File: src/rtl/calc_pkg.sv
// Shared calculator datapath types: divider FSM states and sign-magnitude packing.
package calc_pkg;

  localparam int DATA_W   = 8;
  localparam int SIGN_BIT = DATA_W;

  typedef enum logic [1:0] {
    IDLE,
    RUN,
    DONE
  } divStateT;

  // Sign-magnitude pack; a zero magnitude always carries a positive sign.
  function automatic logic [DATA_W:0] sm_pack(input logic sign, input logic [DATA_W-1:0] mag);
    return {sign & (|mag), mag};
  endfunction

endpackage

File: src/rtl/div_step.sv
// One restoring-division iteration: shift in the next dividend bit, trial-subtract, emit quotient bit.
module div_step #(
  parameter int WIDTH = 8
) (
  input  logic [WIDTH-1:0] remIn,
  input  logic [WIDTH-1:0] quoIn,
  input  logic [WIDTH-1:0] divisor,
  output logic [WIDTH-1:0] remOut,
  output logic [WIDTH-1:0] quoOut
);

  logic [WIDTH:0] shifted;
  logic           fits;

  // The incoming remainder is always below the divisor, so only the shifted value needs WIDTH+1 bits.
  always_comb begin
    shifted = {remIn, quoIn[WIDTH-1]};
    fits    = shifted >= {1'b0, divisor};
    remOut  = fits ? (shifted[WIDTH-1:0] - divisor) : shifted[WIDTH-1:0];
    quoOut  = {quoIn[WIDTH-2:0], fits};
  end

endmodule

File: src/rtl/div_seq.sv
// Sequential sign-magnitude restoring divider, one quotient bit per clock.
// Optional DIV_BY_ZERO_ERR_EN: flag zero divisor via err and finish early.
module div_seq
  import calc_pkg::*;
#(
  parameter int WIDTH = DATA_W
) (
  input  logic           clk,
  input  logic           rst,
  input  logic           start,
  input  logic [WIDTH:0] numberA,
  input  logic [WIDTH:0] numberB,
  output logic           busy,
  output logic           done,
  output logic [WIDTH:0] quotient,
  output logic [WIDTH:0] remainder,
  output logic           err
);

  localparam int CNT_W = $clog2(WIDTH);
  localparam logic [CNT_W-1:0] LAST_ITER = CNT_W'(WIDTH - 1);

  divStateT         state, nextState;
  logic [WIDTH-1:0] remReg, quoReg, divReg;
  logic [WIDTH-1:0] stepRem, stepQuo;
  logic [CNT_W-1:0] iterCnt;
  logic             signQ, signR;
  logic             lastIter;

  div_step #(.WIDTH(WIDTH)) uStep (
    .remIn  (remReg),
    .quoIn  (quoReg),
    .divisor(divReg),
    .remOut (stepRem),
    .quoOut (stepQuo)
  );

`ifdef DIV_BY_ZERO_ERR_EN
  logic divZero;

  assign lastIter = divZero || (iterCnt == LAST_ITER);
  assign err      = done & divZero;
`else
  assign lastIter = iterCnt == LAST_ITER;
  assign err      = 1'b0;
`endif

  always_comb begin
    nextState = state;
    busy      = 1'b0;
    done      = 1'b0;
    case (state)
      IDLE: if (start) nextState = RUN;
      RUN: begin
        busy = 1'b1;
        if (lastIter) nextState = DONE;
      end
      DONE: begin
        busy      = 1'b1;
        done      = 1'b1;
        nextState = IDLE;
      end
      default: nextState = IDLE;
    endcase
  end

  always_ff @(posedge clk) begin
    if (rst) begin
      state     <= IDLE;
      remReg    <= '0;
      quoReg    <= '0;
      divReg    <= '0;
      iterCnt   <= '0;
      signQ     <= 1'b0;
      signR     <= 1'b0;
      quotient  <= '0;
      remainder <= '0;
`ifdef DIV_BY_ZERO_ERR_EN
      divZero   <= 1'b0;
`endif
    end else begin
      state <= nextState;
      case (state)
        IDLE: if (start) begin
          // Dividend magnitude seeds the quotient register and is shifted out MSB first.
          quoReg  <= numberA[WIDTH-1:0];
          divReg  <= numberB[WIDTH-1:0];
          remReg  <= '0;
          iterCnt <= '0;
          signQ   <= numberA[WIDTH] ^ numberB[WIDTH];
          signR   <= numberA[WIDTH];
`ifdef DIV_BY_ZERO_ERR_EN
          divZero <= numberB[WIDTH-1:0] == '0;
`endif
        end
        RUN: begin
          remReg  <= stepRem;
          quoReg  <= stepQuo;
          iterCnt <= iterCnt + 1'b1;
          if (lastIter) begin
            quotient  <= sm_pack(signQ, stepQuo);
            remainder <= sm_pack(signR, stepRem);
`ifdef DIV_BY_ZERO_ERR_EN
            // quoReg still holds the untouched dividend magnitude on the early exit.
            if (divZero) begin
              quotient  <= sm_pack(signQ, '1);
              remainder <= sm_pack(signR, quoReg);
            end
`endif
          end
        end
        default: ;
      endcase
    end
  end

endmodule
File: config.mk
export PLATFORM = ihp-sg13g2
export DESIGN_NAME = div_seq
export DESIGN_NICKNAME = d
export VERILOG_FILES = /design/src/rtl/calc_pkg.sv /design/src/rtl/div_step.sv /design/src/rtl/div_seq.sv
export SDC_FILE = /design/constraint.sdc
export NUM_CORES = 1
export LEC_CHECK = 0
export ABC_AREA = 1
export BUFFER_PORTS_ARGS = -buffer_cell sg13g2_buf_2
export CAP_MARGIN = 0
export CELL_PAD_IN_SITES_DETAIL_PLACEMENT = 1
export CELL_PAD_IN_SITES_GLOBAL_PLACEMENT = 1
export CORE_MARGIN = 17
export CORE_UTILIZATION = 40
export CTS_CLUSTER_SIZE = 5
export DETAILED_ROUTE_END_ITERATION = 12
export HOLD_SLACK_MARGIN = 0.06
export MAX_ROUTING_LAYER = Metal4
export PLACE_DENSITY_LB_ADDON = 0.1
export SLEW_MARGIN = 20
export SYNTH_ARGS = -nofsm -noshare
export SYNTH_HDL_FRONTEND = slang
export SYNTH_SLANG_ARGS = --single-unit
File: constraint.sdc
create_clock -name clk -period 1.5 [get_ports clk]
set_input_delay 0.075 -clock clk [delete_from_list [all_inputs] [get_ports clk]]
set_output_delay 0.075 -clock clk [all_outputs]
set_load 0.005 [all_outputs]
# Yosys cells after proc, flatten, opt, wreduce, memory -nomap -nowiden
# Cells that the tools add are included.
[op_classes]
bitwise = 3
reduce_logical = 9
n_addsub = 2
n_mux = 12
order_cmp = 1
eq_ne = 5
[ops]
columns = ["op", "count"]
rows = [
  ["$pmux 8 s2", 2],
  ["$mux 8", 3],
  ["$reduce_or 8->1", 2],
  ["$ge 9x8->1", 1],
  ["$reduce_and 2->1", 4],
  ["$sub 8x8->8", 1],
  ["$pmux 3 s2", 1],
  ["$mux 2", 2],
  ["$ne 2x2->1 const B", 2],
  ["$pmux 2 s2", 1],
  ["$add 3x1->3 const B", 1],
  ["$eq 3x3->1 const B", 1],
  ["$mux 3", 1],
  ["$and 1x1->1", 2],
  ["$eq 2x1->1 const B", 1],
  ["$eq 2x2->1 const B", 1],
  ["$logic_not 2->1", 1],
  ["$mux 1", 2],
  ["$reduce_bool 2->1", 1],
  ["$reduce_or 2->1", 1],
  ["$xor 1x1->1", 1],
]
[word_totals]
regBits = 49
output_inout_bits = 21

# Logic depth before layout (Yosys ltp)
# Gate-level depths: netlist of the first run.
[depth]
ltp_word = 4
mapped_depth = 21

# By module
# Synthesis of the first run repeated with hierarchy kept, for this count alone.
[unflattened]
cells_unflattened = 310
hier_area_um2 = 4655.4
[modules_own_cells]
columns = ["module", "seq_area_each_um2", "instances", "cells_each", "area_each_um2"]
rows = [
  ["div_seq", 2400.5, 1, 238, 3971.4],
  ["div_step", 0.0, 1, 72, 684.0],
]

# Least setup slack after synthesis of the first run
# No wires, ideal clock.
[synth_path]
path_kind = "register to register"
startpoint = "reg divReg[0]"
endpoint = "reg remainder[8]"
n_path_buf = 1
required_ns = 1.379
slack_ns = 0.022
stages_incl_launch_ff = 22
period_less_slack_ns = 1.478
arrival_time_ns = 1.357
path_cell_list = "dfrbpq_1 inv_4 nor2_2 o21ai_1 nand2_1 nand2_2 nand2_2 nand2_2 nand2_2 nand2_2 nand2_2 nand3_1 nand3_1 buf_4 nand2_2 nand2_1 nand2_2 nand2_2 nor2_2 nand2_2 nand2_2 a21oi_2"
[synth_via]
elab_chain_cells = 4
[synth_lines]
columns = ["item", "line_no", "rtl"]
rows = [
  ["start, declared", "div_seq.sv:24", "logic [WIDTH-1:0] remReg, quoReg, divReg;"],
  ["start signal, assigned", "div_seq.sv:87", "divReg <= numberB[WIDTH-1:0];"],
  ["$sub 8x8->8 or $ge 9x8->1 (tied branches)", "div_step.sv:19, div_step.sv:18", ""],
  ["$mux 8 (*)", "div_step.sv:19", "remOut = fits ? (shifted[WIDTH-1:0] - divisor) : shifted[WIDTH-1:0];"],
  ["$reduce_or 8->1 (*)", "calc_pkg.sv:15", "return {sign & (|mag), mag};"],
  ["$and 1x1->1 (*)", "calc_pkg.sv:15", ""],
  ["end signal, assigned", "div_seq.sv:102", "remainder <= sm_pack(signR, stepRem);"],
  ["end, declared", "div_seq.sv:16", "output logic [WIDTH:0] remainder,"],
]
# Mark *: on every way between the ends. The rest lies on a longest branch, timed or not.
# A chain may end at the register's enable or synchronous reset.

# Worst setup path in the final report of the first run
[layout_path]
startpoint = "reg remReg[0]"
endpoint = "reg remainder[8]"
[layout_via]
elab_chain_cells = 4
[layout_lines]
columns = ["item", "line_no", "rtl"]
rows = [
  ["start, declared", "div_seq.sv:24", ""],
  ["start signal, assigned", "div_seq.sv:97", "remReg <= stepRem;"],
  ["$sub 8x8->8 or $ge 9x8->1 (tied branches)", "div_step.sv:19, div_step.sv:18", ""],
  ["$mux 8 (*)", "div_step.sv:19", ""],
  ["$reduce_or 8->1 (*)", "calc_pkg.sv:15", ""],
  ["$and 1x1->1 (*)", "calc_pkg.sv:15", ""],
]
# Marked as above.

==> metrics.yaml, run 1 <==
clock_sinks: 49
drv_fanout: 0
holdCritStartpoint: "numberA[0]"
power_leakage_nw: 279.0
placed_cells: 418
die_x_um: 140.7
drive_gt1_frac: 0.2440
p_total_w: 0.003924
fmax_mhz: 642.1
setup_ws_ns: -0.05743
ys_ff_latch: 49
setup_viol: 5
status: "complete, but fails checks"
finalCritPeriodShare: 1.038
rsz0062_at_grt: "yes"
min_path_cells: 3
gp_congestion: 0.6061
coreArea_um2: 10830
start_util: 0.4203
synth.distinct_cells: 25
hold_class: "in -> reg"
avgRoutedWirePerCell_um: 21.05
grt_antenna_before_repair: 0
synth_area_um2: 4551
reg2reg_depth: 20
grt_use_metal4: 0
cts_made_buffers: 9
cts_max_path_buffers: 2
antenna_left: 0
syn_inst: 295
syn_to_final_growth_pct: 35.25
n_antenna_cell: 0
grt_most_used_layer: "Metal2"
hold_end: "quoReg[0]"
ir_drop_mv: 10.58
required_ns: 1.61
clk_latency_ns: 0.23
seqCellArea_um2: 2404
use_metal2: 0.1796
io_pins: 42
cap_violations: 0
track_usage: 0.09734
worst_slew_pin_slew_ns: 0.2705
drv_slew: 0
dp_hpwl_mm: 7.439
drc: 0
final_util: 0.5685
start_kind: "flop"
path_max_fanout: 8
reg2reg_to: "remainder[8]"
path_clk_slew_ns: 0.05
cts_tree: "done"
cp_data_arrival_time_ns: 1.66
grt-ovfl-total: 0
dieArea_um2: 19790
ys_seq_area_frac: 0.5275
drtIter0Drc: 85
rrSetupSlack_ns: -0.06
grt_pass1_vias: 2588
violations: "negative setup slack"
fin_nets: 475
firstDrtPassIters: 4
finalHoldViolCount: 0
fill_cells: 775
cts_root_buffer: "buf_4"
cts_max_level: 3
critPathKind: "reg -> reg"
portBuffers: 40
yosys_warnings: 1
dieHeight_um: 140.7
endpoint_kind: "flop"
tap_cells: 0
finalCriticalPeriod_ns: 1.557
relSlewSlack: 0.8921
grt_pass1_wl_mm: 15.76
vias: 2274
r2r_start: "remReg[0]"
row_count: 27
fin_skew_ns: 0.007970
metal3_usage: 0.1088
instances_no_fill: 459
vias_per_cell: 4.954
fin_setup_tns_ns: -0.1270
synth.avg_cell_area_um2: 15.43
wl_mm: 9.661
p_per_area_nw_per_um2: 637.6
multiInputGateArea_um2: 1941
grt_max_degree: 9
-- cell type report --
type,instances,area share
Sequential cell,49,0.3906
Multi-Input combinational cell,200,0.3154
Timing Repair Buffer,110,0.1757
Tie cell,50,0.05896
Inverter,34,0.03184
Clock buffer,9,0.02123
Clock inverter,7,0.006191
-- cells by family (layout without fill, tap and decap cells) --
group / count (synthesis) / in the layout / share of synthesized area
AOI/OAI and AO/OA: 84 / 84 / 0.1699
and+or+nand+nor: 103 / 103 / 0.1982
other: 2 / 50 / 0.003190
xor gates and xnor gates: 13 / 13 / 0.04147
DFF: 49 / 49 / 0.5275
buffers and inverters: 44 / 160 / 0.05981
-- worst max-delay path, cell delays in order (launching register included) --
cell and delay, ns:
dfrbpq_1 0.22, nor2_2 0.06, o21ai_1 0.11, nand2_1 0.09, nand2_2 0.05, nand2_2 0.05, nand2_2 0.04, nand2_2 0.04
nand2_2 0.04, nand2_2 0.05, nand3_1 0.05, nand3_1 0.13, nand2_2 0.06, buf_8 0.09, nand2_2 0.05, nand2_2 0.05
nand2_2 0.06, nor2_2 0.06, nand2_2 0.06, nand2_2 0.03, a21oi_2 0.04
-- through the flow --
| stage | hold slack [ns] | area, um2 | setup slack (ns) |
|---|---|---|---|
| finish | 0.08723 | 6154 | -0.05743 |
| global route | 0.08562 | 6154 | -0.2235 |
| CTS | 0.06056 | 6038 | -0.04046 |
| detailed placement | 0.2388 | 5516 | -0.05017 |
| global placement | 0.2400 | 5516 | 0.01140 |
| floorplan | 0.1249 | 4899 | 0.02198 |
-- where the power goes --
group / internal (W) / total (W) / switching [W]
Sequential: 0.00189 / 0.00194 / 0.0000482
Combinational: 0.000663 / 0.00145 / 0.000786
Clock: 0.000236 / 0.000538 / 0.000302
-- cells in the mapped netlist --
cell type,count,area (um2)
nand2_2,21,228.6
inv_2,1,7.258
nor2_1,18,130.6
xor2_1,1,14.52
a21oi_2,2,29.03
tiehi,1,7.258
inv_1,32,174.2
nand2b_1,3,27.22
xnor2_1,12,174.2
a21oi_1,45,408.2
or2_1,1,9.072
inv_4,1,10.89
nor2b_1,2,18.14
o21ai_1,37,335.7
dfrbpq_1,49,2400
buf_1,9,65.32
nand3b_1,2,25.40
buf_4,1,14.52
nand2_1,31,225.0
nand3_1,18,163.3
nor2_2,4,43.55
nor3_1,1,9.072
tielo,1,7.258
nor4_1,1,10.89
nand4_1,1,10.89
-- sequential cells by signal, indices dropped and copies added, names as in the netlist --
| name | count |
|---|---|
| state | 2 |
| quotient | 9 |
| quoReg | 8 |
| remReg | 8 |
| remainder | 9 |
| signQ | 1 |
| iterCnt | 3 |
| signR | 1 |
| divReg | 8 |
-- layout by cell type (no fill, tap or decap), types with 2 or more instances in the layout --
master,count
nand2_1,25
nand2b_1,3
nand3_1,18
xnor2_1,12
a21oi_2,11
tiehi,49
nand2_2,27
buf_4,9
nor2_2,6
nor2b_1,2
inv_4,2
nor2_1,16
dlygate4sd3_1,17
nand3b_1,2
buf_8,2
a21oi_1,36
buf_1,38
buf_2,53
dfrbpq_2,2
inv_1,39
dfrbpq_1,47
o21ai_1,37
-- routing by layer --
layer | vias up | wire length (um)
Metal5 | - | 0
Metal3 | 13 | 4088
Metal4 | 0 | 68
Metal1 | 1278 | -
Metal2 | 983 | 5504
-- what timing repair did --
item | 4_1_cts | 5_1_grt
setup buffers | 7 | 5
hold endpoints to repair | 18 | 1
hold buffers | 16 | 1
gates resized for setup | 8 | 23
pin swaps | 6 | 14
cloned | 0 | 0
endpoints found under the setup margin | 9 | 20
-- worst max-delay path by stage --
stage               startpoint           end  slack [ns]
finish               remReg[0]  remainder[8]       -0.06
global route         divReg[1]  remainder[8]       -0.22
CTS                  divReg[1]  remainder[8]       -0.04
detailed placement   divReg[0]  remainder[8]       -0.05
global placement     divReg[0]  remainder[8]        0.01
floorplan            divReg[0]  remainder[8]        0.02
No activity file was read; power rests on OpenSTA's default activity.
==> run 2: changes to the inputs <==
Settings changed: CORE_UTILIZATION 40 to 37.
==> metrics.yaml, run 2 (synthesis gave the netlist of run 1 again) <==
reg.largest.list: "quotient: 9 flops, remainder: 9 flops"  # unchanged
drtIter0Drc: 117  # was 85
setup_viol: 6  # was 5
firstDrtPassIters: 4  # unchanged
portBuffers: 40  # unchanged
cts_tree: "done"  # unchanged
p_per_area_nw_per_um2: 642.6  # was 637.6 nW/um2
grt-ovfl-total: 0  # unchanged
gp_congestion: 0.6067  # was 0.6061
cts_made_buffers: 9  # unchanged
syn_to_final_growth_pct: 34.89  # was 35.25%
grt_antenna_before_repair: 0  # unchanged
postPlaceCellArea_um2: 5530  # was 5516 um2
row_count: 28  # was 27
final_cell_mix: "50 x buf_2, 49 x tiehi, 47 x dfrbpq_1"  # was 53 x buf_2, 49 x tiehi, 47 x dfrbpq_1
instances_no_fill: 458  # was 459
finalCritPeriodShare: 1.042  # was 1.038
min_path_cells: 3  # unchanged
path_cells: "nor2_2 > o21ai_1 > nand2_1 > nand2_2 > nand2_2 > nand2_2 > nand2_2 > nand2_2 > nand2_2 > nand3_1 > nand3_1 > nand2_2 > buf_2 > nand2_2 > nand2_2 > nand2_2 > nor2_2 > nand2_2 > nand2_2 > a21oi_2"  # was nor2_2 > o21ai_1 > nand2_1 > nand2_2 > nand2_2 > nand2_2 > nand2_2 > nand2_2 > nand2_2 > nand3_1 > nand3_1 > nand2_2 > buf_8 > nand2_2 > nand2_2 > nand2_2 > nor2_2 > nand2_2 > nand2_2 > a21oi_2
setup_ws_ns: -0.06274  # was -0.05743 ns
wl_mm: 9.612  # was 9.661 mm
final_common_cell: "buf_2"  # unchanged
clk_latency_ns: 0.24  # was 0.23 ns
clock_sinks: 49  # unchanged
fill_cells: 829  # was 775
post-place-ws_ns: -0.05251  # was -0.05017 ns
ir_drop_mv: 8.932  # was 10.58 mV
cts_max_level: 3  # unchanged
start_kind: "flop"  # unchanged
power_leakage_nw: 335.9  # was 279.0 nW
finalCriticalPeriod_ns: 1.563  # was 1.557 ns
critPathKind: "reg -> reg"  # unchanged
required_ns: 1.63  # was 1.61 ns
final_util: 0.5253  # was 0.5685
dp_hpwl_mm: 7.574  # was 7.439 mm
rrSetupSlack_ns: -0.06  # about the same
path_common_cell: "nand2_2"  # unchanged
finalHoldViolCount: 0  # unchanged
avgRoutedWirePerCell_um: 20.99  # was 21.05 um
hold_slack_ns: 0.09445  # was 0.08723 ns
coreArea_um2: 11680  # was 10830 um2
fin_skew_ns: 0.007939  # was 0.007970 ns
hold_class: "in -> reg"  # unchanged
hold_end: "quoReg[7]"  # was quoReg[0]
n_antenna_cell: 0  # unchanged
path_clk_slew_ns: 0.05  # about the same
drive_gt1_frac: 0.2336  # was 0.2440
drv_fanout: 0  # unchanged
fin_nets: 474  # was 475
cts_max_path_buffers: 2  # unchanged
vias_per_cell: 4.963  # was 4.954
track_usage: 0.09261  # was 0.09734
path_max_fanout: 3  # was 8
cap_violations: 0  # unchanged
rsz0062_at_grt: "yes"  # unchanged
endpoint_kind: "flop"  # unchanged
holdCritStartpoint: "numberA[7]"  # was numberA[0]
tap_cells: 0  # unchanged
cp_slowest_stage_delay_ns: 0.21  # was 0.22 ns
io_pins: 42  # unchanged
violations: "negative setup slack"  # unchanged
crit_slowest_cell: "dfrbpq_2"  # was dfrbpq_1
start_util: 0.3894  # was 0.4203
fin_area_um2: 6138  # was 6154 um2
status: "complete, but fails checks"  # unchanged
reg2reg_to: "remainder[8]"  # unchanged
dieHeight_um: 144.9  # was 140.7 um
antenna_left: 0  # unchanged
fmax_mhz: 639.9  # was 642.1 MHz
grt_pass1_wl_mm: 15.80  # was 15.76 mm
grt_max_degree: 9  # unchanged
grt_pass1_vias: 2497  # was 2588
relSlewSlack: 0.8952  # was 0.8921
drc: 0  # unchanged
die_x_um: 144.9  # was 140.7 um
r2r_start: "remReg[0]"  # unchanged
worst_slew_pin_slew_ns: 0.2629  # was 0.2705 ns
drv_slew: 0  # unchanged
dieArea_um2: 21000  # was 19790 um2
cts_root_buffer: "buf_4"  # unchanged
cp_data_arrival_time_ns: 1.69  # was 1.66 ns
placed_cells: 418  # unchanged
vias: 2273  # was 2274
reg2reg_depth: 20  # unchanged
-- run 2: cell count changes in the layout (fill, tap and decap cells not counted) --
cell	change
a21oi_1	+3
a21oi_2	-3
buf_1	+1
buf_2	-3
buf_8	+1
inv_2	+1
inv_4	-1
-- run 2: critical path, delay by kind of cell (launching register included) --
family                 cells  cell delay, ns
and+or+nand+nor           17            0.99
DFF                        1            0.21
buffers and inverters      1            0.10
AOI/OAI and AO/OA          2            0.16
-- run 2: stage by stage --
stage                 TNS, ns  power, W
floorplan                   0  0.002754
global placement    -0.003899  0.003104
detailed placement    -0.1457  0.003126
CTS                   -0.1275  0.003878
global route           -3.724  0.004176
finish                -0.1532  0.003944
-- run 2: worst max-delay path by stage --
stage | slack (ns) | depth (start not counted) | from | end
final | -0.06 | 20 | remReg[0] | remainder[8]
after global routing | -0.27 | 21 | divReg[1] | remainder[8]
after CTS | -0.05 | 21 | divReg[1] | remainder[8]
after detailed placement | -0.05 | 19 | remReg[0] | remainder[8]
after global placement | -0.004 | 19 | remReg[0] | remainder[8]
after floorplan | 0.02 | 21 | divReg[0] | remainder[8]
-- run 2: power breakdown --
group	internal [W]	switching [W]	total (W)
sequential	0.00189	0.0000485	0.00194
combinational	0.000674	0.000791	0.00146
clock	0.000235	0.000308	0.000543
-- run 2: area by class of cell --
cell class | instances | area (um2) | share of cell area
Clock buffer | 9 | 130.6 | 0.02128
Sequential cell | 49 | 2404 | 0.3917
Multi-Input combinational cell | 200 | 1925 | 0.3136
Inverter | 34 | 192.3 | 0.03133
Tie cell | 50 | 362.9 | 0.05912
Timing Repair Buffer | 109 | 1085 | 0.1768
Clock inverter | 7 | 38.10 | 0.006208
-- run 2: timing repair --
| item | 4_1_cts | 5_1_grt |
|---|---|---|
| gates resized for setup | 14 | 10 |
| endpoints found under the setup margin | 15 | 20 |
| pin swaps | 10 | 8 |
| hold buffers | 17 | 0 |
| endpoints found under the hold margin | 19 | 0 |
| setup buffers | 8 | 1 |
-- run 2: routing by layer --
layer,vias up,track usage,share of wire,wire length [um]
Metal1,1277,-,-,-
Metal2,986,0.1659,0.55,5303
Metal3,10,0.1071,0.44,4265
Metal4,0,0,0.0045,43
Metal5,-,-,0,0
==> run 3: changes to the inputs <==
Clock period 1.5 ns to 1.6 ns, I/O delays scaled along.
==> metrics.yaml, run 3 (synthesis gave the netlist of run 1 again) <==
status: "complete, but fails checks"  # unchanged
violations: "negative setup slack"  # unchanged
dieHeight_um: 144.9  # unchanged
cp_data_arrival_time_ns: 1.80  # was 1.69 ns
post-place-ws_ns: 0.004497  # was -0.05251 ns
cts_max_path_buffers: 2  # unchanged
wl_mm: 10.55  # was 9.612 mm
antenna_left: 0  # unchanged
finalHoldViolCount: 0  # unchanged
gp_congestion: 0.6000  # was 0.6067
clock_sinks: 49  # unchanged
worst_slew_pin_slew_ns: 0.2434  # was 0.2629 ns
path_max_fanout: 3  # unchanged
track_usage: 0.09136  # was 0.09261
dp_hpwl_mm: 7.561  # was 7.574 mm
hold_class: "in -> reg"  # unchanged
crit_buf_inv: 10  # was 1
finalCritPeriodShare: 1.045  # was 1.042
fin_skew_ns: 0.008107  # was 0.007939 ns
reg.largest.list: "quotient: 9 flops, remainder: 9 flops"  # unchanged
io_pins: 42  # unchanged
fill_cells: 860  # was 829
wl_metal4_um: 147  # was 43 um
final_cell_mix: "59 x buf_1, 49 x tiehi, 47 x dfrbpq_1, 47 x buf_2, 44 x a21oi_1"  # was 50 x buf_2, 49 x tiehi, 47 x dfrbpq_1
fin_nets: 490  # was 474
wl_metal3_mm: 4.501  # was 4.265 mm
instances_no_fill: 474  # was 458
reg2reg_to: "remainder[8]"  # unchanged
rsz0062_at_grt: "yes"  # unchanged
coreArea_um2: 11680  # unchanged
grt_max_degree: 9  # unchanged
placed_cells: 407  # was 418
crit_slowest_cell: "dfrbpq_1"  # was dfrbpq_2
setup_viol: 2  # was 6
dieArea_um2: 21000  # unchanged
relSlewSlack: 0.9029  # was 0.8952
vias: 2409  # was 2273
metal2_length_mm: 5.896  # was 5.303 mm
firstDrtPassIters: 4  # unchanged
min_path_cells: 3  # unchanged
path_clk_slew_ns: 0.05  # about the same
grt-ovfl-total: 0  # unchanged
cp_slowest_stage_delay_ns: 0.19  # was 0.21 ns
finalCriticalPeriod_ns: 1.672  # was 1.563 ns
avgRoutedWirePerCell_um: 22.25  # was 20.99 um
drc: 0  # unchanged
final_common_cell: "buf_1"  # was buf_2
setup_ws_ns: -0.07165  # was -0.06274 ns
required_ns: 1.72  # was 1.63 ns
power_leakage_nw: 319.8  # was 335.9 nW
fmax_mhz: 598.2  # was 639.9 MHz
grt_pass1_vias: 2546  # was 2497
drive_gt1_frac: 0.2068  # was 0.2336
grt_pass1_wl_mm: 15.60  # was 15.80 mm
rrSetupSlack_ns: -0.07  # was -0.06 ns
drtIter0Drc: 118  # was 117
grt_antenna_before_repair: 0  # unchanged
vias_per_cell: 5.082  # was 4.963
ir_drop_mv: 4.861  # was 8.932 mV
cp_top_family: "buffers and inverters"  # was simple AND/OR/NAND/NOR gates
syn_to_final_growth_pct: 36.36  # was 34.89%
drv_slew: 0  # unchanged
cap_violations: 0  # unchanged
cts_tree: "done"  # unchanged
p_per_area_nw_per_um2: 593.6  # was 642.6 nW/um2
drv_fanout: 0  # unchanged
endpoint_kind: "flop"  # unchanged
cts_made_buffers: 9  # unchanged
clk_latency_ns: 0.24  # about the same
reg2reg_depth: 20  # unchanged
fin_setup_tns_ns: -0.1274  # was -0.1532 ns
portBuffers: 40  # unchanged
critPathKind: "reg -> reg"  # unchanged
p_total_w: 0.003684  # was 0.003944 W
start_util: 0.3894  # unchanged
final_util: 0.5311  # was 0.5253
holdCritStartpoint: "numberA[0]"  # was numberA[7]
r2r_start: "divReg[1]"  # was remReg[0]
path_common_cell: "buf_1"  # was nand2_2
row_count: 28  # unchanged
n_antenna_cell: 0  # unchanged
cts_root_buffer: "buf_4"  # unchanged
path_cells: "inv_2 > nor2_2 > o21ai_1 > buf_1 > buf_1 > buf_1 > buf_1 > buf_1 > buf_1 > buf_1 > buf_1 > buf_1 > xnor2_1 > nand2_2 > nand2_2 > nand2_2 > nor2_2 > nand2_2 > nand2_2 > a21oi_2"  # was nor2_2 > o21ai_1 > nand2_1 > nand2_2 > nand2_2 > nand2_2 > nand2_2 > nand2_2 > nand2_2 > nand3_1 > nand3_1 > nand2_2 > buf_2 > nand2_2 > nand2_2 > nand2_2 > nor2_2 > nand2_2 > nand2_2 > a21oi_2
die_x_um: 144.9  # unchanged
hold_end: "quoReg[0]"  # was quoReg[7]
cts_max_level: 3  # unchanged
start_kind: "flop"  # unchanged
tap_cells: 0  # unchanged
run 3: cell types whose count changed in the layout (fill, tap and decap cells not counted), sizes merged:
| cell | previous run | this run |
|---|---|---|
| buf | 101 | 117 |
run 3: cell type report:
| type | instances | area [um2] | share of cell area |
|---|---|---|---|
| sequential | 49 | 2404 | 0.3874 |
| multi-input combinational | 200 | 1898 | 0.3058 |
| timing repair buffer | 125 | 1179 | 0.1901 |
| tie | 50 | 362.9 | 0.05848 |
| inverter | 34 | 192.3 | 0.03099 |
| clock buffer | 9 | 130.6 | 0.02105 |
| clock inverter | 7 | 38.10 | 0.006140 |
run 3: worst max path at each step:
| stage | startpoint | endpoint | cells past startpoint |
|---|---|---|---|
| finish | divReg[1] | remainder[8] | 20 |
| global route | divReg[1] | remainder[8] | 20 |
| CTS | remReg[0] | remainder[8] | 19 |
| detailed placement | divReg[0] | remainder[8] | 20 |
| global placement | remReg[0] | remainder[8] | 19 |
| floorplan | divReg[0] | remainder[8] | 21 |
run 3: worst register-to-register path, stage by stage, from the launching register on:
cell	delay [ns]
dfrbpq_1	0.19
inv_2	0.05
nor2_2	0.04
o21ai_1	0.15
buf_1	0.11
buf_1	0.07
buf_1	0.07
buf_1	0.07
buf_1	0.07
buf_1	0.07
buf_1	0.07
buf_1	0.07
buf_1	0.07
xnor2_1	0.10
nand2_2	0.07
nand2_2	0.04
nand2_2	0.05
nor2_2	0.05
nand2_2	0.05
nand2_2	0.03
a21oi_2	0.04
run 3: repair_timing:
| action | CTS | global route |
|---|---|---|
| endpoints found under the setup margin | 1 | 20 |
| hold buffers | 16 | 1 |
| setup buffers | 1 | 34 |
| hold endpoints to repair | 18 | 1 |
| resized for setup | 1 | 18 |
| pin swaps | 0 | 10 |
run 3: per-layer routing:
metal,track usage,part of all wire
Metal4,0.001095,0.014
Metal2,0.1613,0.56
Metal3,0.1066,0.43
Metal5,-,0
run 3: report_power, final:
| part | switching (W) | internal, W | total (W) |
|---|---|---|---|
| Sequential | 0.0000511 | 0.00177 | 0.00182 |
| Combinational | 0.000738 | 0.000611 | 0.00135 |
| Clock | 0.000292 | 0.000221 | 0.000513 |
run 3: through the flow:
stage / hold slack [ns] / area (um2)
after global routing: 0.07623 / 6205
after floorplan: 0.1299 / 4899
after CTS: 0.06012 / 5870
final: 0.07363 / 6205
after detailed placement: 0.2419 / 5431
after global placement: 0.2463 / 5431
